`src/rtl/fifo_pkg.sv`:
```
// Shared constants and helpers for the synchronous FIFO family.
// Read-mode encodings, default geometry and a clog2 variant that never returns 0.
package fifo_pkg;

  localparam int FIFO_MODE_STD  = 0;
  localparam int FIFO_MODE_FWFT = 1;

  localparam int FIFO_DEF_WIDTH = 32;
  localparam int FIFO_DEF_DEPTH = 16;

  // Bits needed to index 'value' entries; at least 1 so a 1-bit pointer still exists.
  function automatic int clog2_min1(input int value);
    int r;
    r = 0;
    for (int i = 0; i < 31; i++) begin
      if ((32'sd1 <<< i) < value) r = i + 1;
    end
    if (r < 1) r = 1;
    return r;
  endfunction

endpackage

```
`src/rtl/synch_fifo_mem.sv`:
```
// DEPTH x WIDTH storage for synch_fifo_prog: synchronous write port, asynchronous read port.
// Contents are never reset.
module synch_fifo_mem
  import fifo_pkg::*;
#(
  parameter int WIDTH = FIFO_DEF_WIDTH,
  parameter int DEPTH = FIFO_DEF_DEPTH,
  parameter int PTR_W = clog2_min1(FIFO_DEF_DEPTH)
) (
  input  logic             clk,
  input  logic             wr_en,
  input  logic [PTR_W-1:0] wr_addr,
  input  logic [WIDTH-1:0] wr_data,
  input  logic [PTR_W-1:0] rd_addr,
  output logic [WIDTH-1:0] rd_data
);

  logic [WIDTH-1:0] mem [DEPTH];

  always_ff @(posedge clk) begin
    if (wr_en) mem[wr_addr] <= wr_data;
  end

  assign rd_data = mem[rd_addr];

endmodule

```
`src/rtl/synch_fifo_prog.sv`:
```
// Parametrised single-clock FIFO: arbitrary depth, programmable almost flags,
// standard or first-word-fall-through read, sticky error flags and synchronous flush.
module synch_fifo_prog
  import fifo_pkg::*;
#(
  parameter int WIDTH     = FIFO_DEF_WIDTH,
  parameter int DEPTH     = FIFO_DEF_DEPTH,
  parameter int FWFT      = FIFO_MODE_STD,
  parameter int AFULL_TH  = 12,
  parameter int AEMPTY_TH = 2,
  localparam int PTR_W    = clog2_min1(DEPTH)
) (
  input  logic             clk,
  input  logic             rst_n,
  input  logic             flush,
  input  logic             clr_err,
  input  logic             wr_en,
  input  logic [WIDTH-1:0] wr_data,
  input  logic             rd_en,
  output logic [WIDTH-1:0] rd_data,
  output logic             rd_valid,
  output logic             full,
  output logic             empty,
  output logic             almost_full,
  output logic             almost_empty,
  output logic [PTR_W:0]   data_avail,
  output logic [PTR_W:0]   room_avail,
  output logic             overflow,
  output logic             underflow
);

  if (DEPTH < 2 || AFULL_TH < 1 || AFULL_TH > DEPTH ||
      AEMPTY_TH < 0 || AEMPTY_TH > DEPTH - 1 ||
      (FWFT != FIFO_MODE_STD && FWFT != FIFO_MODE_FWFT)) begin : g_bad_param
    $error("synch_fifo_prog: illegal DEPTH/FWFT/AFULL_TH/AEMPTY_TH combination");
  end

  localparam logic [PTR_W:0]   DEPTH_C  = (PTR_W + 1)'(DEPTH);
  localparam logic [PTR_W:0]   AFULL_C  = (PTR_W + 1)'(AFULL_TH);
  localparam logic [PTR_W:0]   AEMPTY_C = (PTR_W + 1)'(AEMPTY_TH);
  localparam logic [PTR_W-1:0] LAST_PTR = PTR_W'(DEPTH - 1);

  logic [PTR_W-1:0] wr_ptr_reg, wr_ptr_next;
  logic [PTR_W-1:0] rd_ptr_reg, rd_ptr_next;
  logic [PTR_W:0]   count_reg, count_next;
  logic             overflow_reg, overflow_next;
  logic             underflow_reg, underflow_next;
  logic             wr_acc, rd_acc;
  logic [WIDTH-1:0] mem_rd_data;

  assign full         = (count_reg == DEPTH_C);
  assign empty        = (count_reg == '0);
  assign almost_full  = (count_reg >= AFULL_C);
  assign almost_empty = (count_reg <= AEMPTY_C);
  assign data_avail   = count_reg;
  assign room_avail   = DEPTH_C - count_reg;
  assign overflow     = overflow_reg;
  assign underflow    = underflow_reg;

  // Flush swallows both requests so nothing moves and no error is latched that cycle.
  assign wr_acc = wr_en & ~full & ~flush;
  assign rd_acc = rd_en & ~empty & ~flush;

  always_comb begin
    wr_ptr_next    = wr_ptr_reg;
    rd_ptr_next    = rd_ptr_reg;
    count_next     = count_reg;
    overflow_next  = overflow_reg;
    underflow_next = underflow_reg;
    if (flush) begin
      wr_ptr_next = '0;
      rd_ptr_next = '0;
      count_next  = '0;
    end else begin
      if (wr_acc) wr_ptr_next = (wr_ptr_reg == LAST_PTR) ? '0 : wr_ptr_reg + PTR_W'(1);
      if (rd_acc) rd_ptr_next = (rd_ptr_reg == LAST_PTR) ? '0 : rd_ptr_reg + PTR_W'(1);
      case ({wr_acc, rd_acc})
        2'b10:   count_next = count_reg + (PTR_W + 1)'(1);
        2'b01:   count_next = count_reg - (PTR_W + 1)'(1);
        default: count_next = count_reg;
      endcase
      // Clear first so a same-cycle error re-sets the flag.
      if (clr_err) begin
        overflow_next  = 1'b0;
        underflow_next = 1'b0;
      end
      if (wr_en & full)  overflow_next  = 1'b1;
      if (rd_en & empty) underflow_next = 1'b1;
    end
  end

  always_ff @(posedge clk or negedge rst_n) begin
    if (!rst_n) begin
      wr_ptr_reg    <= '0;
      rd_ptr_reg    <= '0;
      count_reg     <= '0;
      overflow_reg  <= 1'b0;
      underflow_reg <= 1'b0;
    end else begin
      wr_ptr_reg    <= wr_ptr_next;
      rd_ptr_reg    <= rd_ptr_next;
      count_reg     <= count_next;
      overflow_reg  <= overflow_next;
      underflow_reg <= underflow_next;
    end
  end

  synch_fifo_mem #(
    .WIDTH (WIDTH),
    .DEPTH (DEPTH),
    .PTR_W (PTR_W)
  ) u_mem (
    .clk     (clk),
    .wr_en   (wr_acc),
    .wr_addr (wr_ptr_reg),
    .wr_data (wr_data),
    .rd_addr (rd_ptr_reg),
    .rd_data (mem_rd_data)
  );

  if (FWFT == FIFO_MODE_STD) begin : g_std_read
    logic [WIDTH-1:0] rd_data_reg;
    logic             rd_valid_reg;

    always_ff @(posedge clk or negedge rst_n) begin
      if (!rst_n) begin
        rd_data_reg  <= '0;
        rd_valid_reg <= 1'b0;
      end else begin
        rd_valid_reg <= rd_acc;
        if (rd_acc) rd_data_reg <= mem_rd_data;
      end
    end

    assign rd_data  = rd_data_reg;
    assign rd_valid = rd_valid_reg;
  end else begin : g_fwft_read
    // Head of queue is always presented; rd_en only acknowledges it.
    assign rd_data  = mem_rd_data;
    assign rd_valid = ~empty;
  end

endmodule

```
`config.mk`:
```
export PLATFORM = ihp-sg13g2
export DESIGN_NAME = synch_fifo_prog
export DESIGN_NICKNAME = d
export VERILOG_FILES = /design/src/rtl/fifo_pkg.sv /design/src/rtl/synch_fifo_mem.sv /design/src/rtl/synch_fifo_prog.sv
export SDC_FILE = /design/constraint.sdc
export NUM_CORES = 1
export LEC_CHECK = 0
export BUFFER_PORTS_ARGS = -buffer_cell sg13g2_buf_2
export CAP_MARGIN = 0
export CORE_MARGIN = 25
export CORE_UTILIZATION = 47
export DETAILED_ROUTE_END_ITERATION = 10
export GPL_ROUTABILITY_DRIVEN = 0
export GPL_TIMING_DRIVEN = 1
export HOLD_SLACK_MARGIN = 0.1
export PLACE_DENSITY = 0.76
export SLEW_MARGIN = 20
export SYNTH_ARGS = -nofsm -noshare
export SYNTH_HDL_FRONTEND = slang
export SYNTH_SLANG_ARGS = --single-unit
```
`constraint.sdc`:
```
create_clock -name clk -period 3.7 [get_ports clk]
set_clock_uncertainty 0.05 [all_clocks]
set_input_delay 1.11 -clock clk [delete_from_list [all_inputs] [get_ports clk]]
set_output_delay 1.11 -clock clk [all_outputs]
set_load 0.02 [all_outputs]
```
* After elaboration in Yosys (flattened, before gate mapping) *
Memories as Yosys holds them, arrays and structs flattened. A register that Yosys moved wholly into a read port is not among the register bits.
Cells that the tools add are included.
W data, S select, Z words.

word-level totals
  register bits after elaboration = 16
  bits in writable memories = 512
  bits of input ports = 38
  output and inout port bits = 49
  word-level logic and storage cells = 50
  memories kept = 1

operators by class
  add/sub/neg operators = 5
  $lt $le $gt $ge = 2
  equality and inequality tests = 5
  muxes and demuxes = 13
  bitwise operators = 9
  reductions and logical operators = 9

memory list
  name       depth  width  rd ports  clocked after Yosys merged registers in  wr ports  RTL line              text
  u_mem.mem  16     32     1         1                                        1         synch_fifo_mem.sv:18  logic [WIDTH-1:0] mem [DEPTH];

operators with widths
  kind                   count
  $mux W4                6
  $pmux W5 S2            1
  $add A4 B1 Y4 const B  2
  $eq A4 B4 Y1 const B   2
  $reduce_bool A2 Y1     4
  $and A1 B1 Y1          6
  $add A5 B1 Y5 const B  1
  $eq A5 B5 Y1 const B   1
  $ge A5 B4 Y1 const B   1
  $le A5 B2 Y1 const B   1
  $logic_not A5 Y1       1
  $mux W1                5
  $mux W5                1
  $sub A5 B1 Y5 const B  1
  $sub A5 B5 Y5 const A  1
  $reduce_and A2 Y1      2
  $not A1 Y1             3
  $reduce_bool A3 Y1     1
  $eq A2 B1 Y1 const B   1
  $eq A2 B2 Y1 const B   1
  $logic_not A1 Y1       1

* Longest topological paths before layout *
Gate-level depths: netlist (run 1).

  word-level depth = 7
  depth in mapped cells = 9
  depth with buffers taken out = 5

* Modules after synthesis *
From an unflattened synthesis (run 1), not the netlist that was laid out.

unflattened totals
  cell total of the unflattened synthesis = 1635
  area total of the unflattened synthesis = 47899.5 um^2

by module, submodules not included
  module           instances  cells an instance  area an instance (um^2)  seq. area each (um^2)
  synch_fifo_mem   1          1457               43851.6                  25082.3
  synch_fifo_prog  1          178                4047.9                   2351.5

* Worst setup path after synthesis (run 1) *
Ideal clock, no wire load.

  kind = input port to flip-flop
  start = input port wr_en
  end = memory u_mem.mem[10][10] (netlist bit)
  setup time = 118 ps
  arrival time = 1997 ps
  required time = 3532 ps
  path slack = 1535 ps
  cell stages on the path = 9
  path buffers = 5
  cell sequence = buf_8 -> nor2b_1 -> buf_2 -> and3_1 -> buf_4 -> nand3b_1 -> buf_8 -> buf_16 -> mux2_1

between the ends
  longest elaborated chain between the ends = 4

RTL lines
  item                           RTL line               text
  start: declaration             synch_fifo_prog.sv:17  input logic wr_en,
  $and A1 B1 Y1 (2 in a row)     synch_fifo_prog.sv:61  assign wr_acc = wr_en & ~full & ~flush;
  $mux W1                        synch_fifo_mem.sv:21   if (wr_en) mem[wr_addr] <= wr_data;
  $mux W1 (not written as such)  synch_fifo_mem.sv:21
  end: declaration               synch_fifo_mem.sv:18

Every way passes these cells.

* Final worst setup path (run 1) *
  start = input port flush
  end = memory u_mem.mem[8][1] (netlist bit)

between the ends
  longest elaborated chain between the ends = 4

RTL lines
  item                           RTL line               text
  start: declaration             synch_fifo_prog.sv:15  input logic flush,
  $not A1 Y1 (no source line)    n/a
  $and A1 B1 Y1                  synch_fifo_prog.sv:61
  $mux W1                        synch_fifo_mem.sv:21
  $mux W1 (not written as such)  synch_fifo_mem.sv:21

Every way passes these cells.

==> summary.md, run 1 <==
| Metric | Value |
|---|---|
| Final hold vios | 0 |
| Commonest non-fill, non-tap cells in the layout | dfrbpq_1 (560), mux2_1 (544), tiehi (512) |
| Number of H-tree levels | 4 |
| Post-CTS Resized | 0 |
| Predominant post-synthesis flop cell | dfrbpq_1 |
| Die height | 367 um |
| Number of top-level pins | 87 |
| FF/Latch Area | 27400 um^2 |
| FILL cells | about 4.8k |
| Largest net degree at the start of global routing | 17 |
| Final period utilization | 77.5% |
| Leakage | approximately 3200 nW |
| Worst hold path type | reg2reg |
| Detailed Route Iter0 Violations | around 580 |
| Average routed wire per standard cell | approximately 36 um |
| Diodes inserted | 0 |
| Final min period | 2.87 ns |
| Die Area | 134000 um^2 |
| Unrepaired setup endpoints after global routing | no |
| Pre-antenna DRT Iters | 4 |
| Initial antenna violation count | 0 |
| Pwr per Cell Area | 307 nW/um^2 |
| GRT Total Usage | 7.89% |
| Starting Density | around 48% |
| Ranking of synthesized cells by area | dfrbpq_1 (58%), mux2_1 (21%), mux4_1 (13%), buf_8 (1.9%), buf_1 (1.5%) |
| Max frequency | around 350 MHz |
| Clock sink total | 560 |
| Max-fanout violation count | 1 |
| Cells after Synth | 1570 |
| Clock slew seen by the registers of the worst setup and hold paths | 0.02 ns |
| Num CTS Buffers | 87 |
| Crit path kind | in2reg |
| Synth cell types | 37 |
| Max rail drop VDD | 0.00750 V |
| Max-cap violations | 0 |
| Share of cells above drive strength 1 | 9.57% |
| Final-report max-slew violation count | 0 |
| Cells on Worst Hold Path | 2 |
| Detail Route Metal3 WL | 36800 um |
| Clock Tree Buf Depth | 3 |
| Reg2Reg Setup Slack | 1.44 ns |
| # port buffers | 86 |
| Final wirelength | just over 80000 um |
| Worst Max-Slew Pin Slew | 0.994 ns |
| CTS tree | done |
| Congestion Overflow GR | 0 |
| Sequential-to-total area share from yosys stat | 58.3% |
| Startpoint class of the critical path | input pin |
| Vias | 14.1k |
| Area delta synth->final | 17.0% |
| CP Capture Type | register |
| Setup Fix Bufs, Post-CTS | 0 |
| Drt drc | 0 |
| Tap cells | 0 |
| Max transition margin | around 60% |
| Cell accounting for the most synthesized area | dfrbpq_1 |
| Final setup fails | 0 |
| Post-Syn Area | 47100 um^2 |
| Most common cell after layout, fill and taps aside | dfrbpq_1 |
| Vias per std cell | 6.13 |
| Hpwl dp | approximately 61000 um |
| Status | complete, but fails checks |
| Failing checks | fanout limit |
| Power consumption | ~17 mW |
| Post-route ant nets | 0 |
| Setup TNS | 0 ns |
| Wl on Metal2 | 43800 um |
| Clock latency at the later pin of the worst-skew pair | 0.32 ns |
| Hold buffers post-CTS | 0 |
| Number of global-route vias before repair | 15.7k |
| Share of the synthesized area in the top cell type | 58.3% |
| Yosys reg bits | 560 |
| Site Rows | 83 |
| First-pass GRT wire length | 123000 um |
| CP required | between 3 and 4 ns |
| CP max FO | 8 |
| Cells on worst reg2reg path | 7 |
| Avg Inst Size Synth | 30.0 um^2 |
| Core area | about 99000 um^2 |
| Yosys warning count | 1 |
| Number of flip-flops in the largest register | 512 |
| Nets | 2330 |
| Root buf cell | buf_16 |
| Die Span X | 367 um |
| Area occupied by multi-input gates | roughly 17000 um^2 |
| WP data arrival | 3.02 ns |
| Metal4 wire length | 1040 um |
[metrics by stage]
step,util [%],setup WS [ns],instances,instance area [um^2],hold slack (ns)
final,55.6,0.831,2300,55100,0.255
after detailed placement,51.2,0.429,2203,50700,0.247
after global placement,51.2,0.516,2203,50700,0.242
after global routing,55.6,0.649,2300,55100,0.269
after CTS,55.6,0.797,2300,55100,0.257
after floorplan,-,1.53,2081,50800,0.249
[Yosys cell counts, types with 3 or more instances]
library cell	number
mux4_1	160
nand4_1	4
nor2b_1	3
nor4_1	3
buf_16	9
nand2b_1	6
nand3_1	6
nor3_1	3
nand2_1	18
mux2_1	544
inv_1	7
nand3b_1	3
a21o_1	3
xor2_1	5
o21ai_1	7
xnor2_1	8
buf_8	37
or3_1	3
buf_2	22
a21oi_1	4
buf_4	26
buf_1	95
dfrbpq_1	560
nor2_1	17
[worst paths after layout]
check | startpoint | to
setup / recovery | flush | u_mem.mem[8][1]
hold / removal | wr_ptr_reg[3] | wr_ptr_reg[3]
setup reg to reg | data_avail[1] | u_mem.mem[8][1]
hold reg to reg | wr_ptr_reg[3] | wr_ptr_reg[3]
max in group asynchronous | rst_n | rd_data[25]
min in group asynchronous | rst_n | data_avail[3]
[kinds of logic after synthesis]
kind of cell	count (synthesis)	share of synthesized area, %
AO/OA/AOI/OAI	18	0.401
multiplexers	704	33.9
XOR/XNOR	13	0.401
AND/OR/NAND/NOR	77	1.51
flip-flops	560	58.3
buffers and inverters	197	5.51
other	1	0.0154
[power by group]
group | internal, mW | total [mW] | switching [mW]
Sequential | 9.14 | 9.40 | 0.259
Combinational | 1.06 | 1.88 | 0.816
Clock | 3.80 | 5.63 | 1.82
Total | 14.0 | 16.9 | 2.90
[worst max-delay path: stages]
cell and delay, ns:
buf_2 0.08, buf_1 0.14, inv_1 0.11, nand2_1 0.12, nor4_1 0.80, buf_2 0.28
buf_2 0.18, mux2_1 0.19
[per-layer routing]
layer | track usage [%] | vias to the layer above | part of all wire (%)
Metal3 | 12.9 | 132 | 45
Metal4 | 0.0440 | 2 | 1.3
Metal5 | 0 | - | 0.021
Metal1 | - | 7331 | -
Metal2 | 19.3 | 6631 | 54
[final cells by class]
| type | instances | share of cell area [%] |
|---|---|---|
| Tie cell | 512 | 6.74 |
| Clock buffer | 97 | 7.98 |
| Multi-Input combinational cell | 812 | 30.9 |
| Timing Repair Buffer | 311 | 4.48 |
| Inverter | 8 | 0.0823 |
| Sequential cell | 560 | 49.8 |
(Power assumes the default switching activity.)
==> inputs of run 2 (changes only) <==
==> constraint.sdc (replaced) <==
create_clock -name clk -period 2.82 [get_ports clk]
set_clock_uncertainty 0.05 [all_clocks]
set_input_delay 0.846 -clock clk [delete_from_list [all_inputs] [get_ports clk]]
set_output_delay 0.846 -clock clk [all_outputs]
set_load 0.02 [all_outputs]
==> run 2 against run 1 <==
  * The run still ends with fanout limit unresolved
  * Via count grew 0.83%
  * Clock power grew 32%
  * Routed wire length grew 1.4%
  * Total power grew 32%
  * Design area grew 0.40%
  * Utilization grew 0.22 points
  * Sequential share of layout area shrank 0.20 points
  * Largest cell class unchanged
==> summary.md, run 2 (synthesis gave the netlist of run 1 again) <==
| Metric | Value |
|---|---|
| Num CTS Buffers | 87 |
| Most common cell after layout, fill and taps aside | dfrbpq_1 |
| Clock slew seen by the registers of the worst setup and hold paths | 0.03 ns |
| Largest net degree at the start of global routing | 17 |
| DP Worst Slack | 0.311 ns |
| Cells after DPL | 2222 |
| Max transition margin | between 70% and 80% |
| Vias | 14.2k |
| Drt drc | 0 |
| Metal4 wire length | 1200 um |
| WP data arrival | 1.39 ns |
| Final min period | 2.28 ns |
| Final period utilization | 81.0% |
| Number of H-tree levels | 4 |
| Clock sink total | 560 |
| Post-DP Area | 50900 um^2 |
| GRT Total Usage | a little over 8% |
| CP Capture Type | output pin |
| Worst hold path type | reg2reg |
| Max-fanout violation count | 1 |
| Number of global-route vias before repair | 16.0k |
| Final setup fails | 0 |
| # port buffers | 86 |
| Pre-antenna DRT Iters | 4 |
| Worst Hold Slack | 0.252 ns |
| Site Rows | 83 |
| Hpwl dp | between 60000 and 70000 um |
| Leakage | 3150 nW |
| Average routed wire per standard cell | between 30 and 40 um |
| Area occupied by multi-input gates | 17100 um^2 |
| Failing checks | fanout limit |
| Wl on Metal2 | 44400 um |
| Number of top-level pins | 87 |
| Commonest non-fill, non-tap cells in the layout | dfrbpq_1 (560), mux2_1 (544), tiehi (512) |
| Pwr per Cell Area | 402 nW/um^2 |
| CP required | between 1.5 and 2 ns |
| Unrepaired setup endpoints after global routing | no |
| Setup Fix Bufs, Post-CTS | 0 |
| Area delta synth->final | 17.5% |
| Starting Density | 47.5% |
| Vias per std cell | 6.13 |
| Hold buffers post-CTS | 0 |
| Worst Max-Slew Pin Slew | 0.658 ns |
| Final-report max-slew violation count | 0 |
| Root buf cell | buf_16 |
| FF/Latch Area | between 20000 and 30000 um^2 |
| Number of flip-flops in the largest register | slightly above 500 |
| Diodes inserted | 0 |
| Max frequency | 438 MHz |
| Nets | 2349 |
| Clock latency at the later pin of the worst-skew pair | 0.34 ns |
| Post-route cell area | 55300 um^2 |
| Detail Route Metal3 WL | 37200 um |
| Finished Layout Cells | 2319 |
| Final hold vios | 0 |
| Core area | 99100 um^2 |
| Die height | between 300 and 400 um |
| Share of cells above drive strength 1 | 9.92% |
| Congestion Overflow GR | 0 |
| Clock Tree Buf Depth | 3 |
| Die Area | 134000 um^2 |
| Detailed Route Iter0 Violations | 581 |
| Status | complete, but fails checks |
| First-pass GRT wire length | approximately 120000 um |
| CP max FO | 8 |
| Tap cells | 0 |
| Crit path kind | reg2out |
| Max rail drop VDD | 0.00389 V |
| Post-route ant nets | 0 |
| Startpoint class of the critical path | register |
| Initial antenna violation count | 0 |
| Die Span X | 367 um |
| Setup WS post-layout | 0.537 ns |
| Final wirelength | 82800 um |
| Setup TNS | 0 ns |
| Post-CTS Resized | 0 |
| Max-cap violations | 0 |
| CTS tree | done |
| FILL cells | around 4.8k |
-- run 2: per-layer routing --
layer   GRT usage (%)  up-vias  part of all wire [%]
Metal5              0        -                     0
Metal4         0.0189        0                   1.4
Metal3           13.3      136                    45
Metal2           19.5     6713                    54
Metal1              -     7364                     -
-- run 2: power by group --
| group | switching (mW) | total (mW) | internal, mW |
|---|---|---|---|
| registers | 0.340 | 12.3 | 12.0 |
| logic | 1.09 | 2.49 | 1.40 |
| clock network | 2.43 | 7.42 | 4.99 |
-- run 2: worst max-delay path, cell delays in order, from the launching register on --
cell	delay (ns)
dfrbpq_1	0.24
nor4_2	0.38
nand2_1	0.21
inv_1	0.09
buf_2	0.13
-- run 2: path summary, 6_finish.rpt --
path / from / to / slack, ns / cells past startpoint
setup / recovery: data_avail[1] / empty / 0.54 / 4
hold / removal: underflow / underflow / 0.25 / 2
setup reg to reg: data_avail[0] / u_mem.mem[15][23] / 0.76 / 7
hold reg to reg: underflow / underflow / 0.25 / 2
max in group asynchronous: rst_n / rd_data[16] / 1.42 / 3
min in group asynchronous: rst_n / data_avail[0] / 0.72 / 1
-- run 2: metrics by stage --
step	utilization, %	power, mW
CTS	55.8	22.3
global route	55.8	22.8
finish	55.8	22.2
detailed placement	51.4	14.9
floorplan	-	14.2
global placement	51.4	14.8
-- run 2: final cells by class --
| class | instances | area share, % |
|---|---|---|
| Sequential cell | 560 | 49.6 |
| Clock buffer | 97 | 7.95 |
| Inverter | 8 | 0.0820 |
| Timing Repair Buffer | 330 | 4.86 |
| Tie cell | 512 | 6.71 |
| Multi-Input combinational cell | 812 | 30.8 |
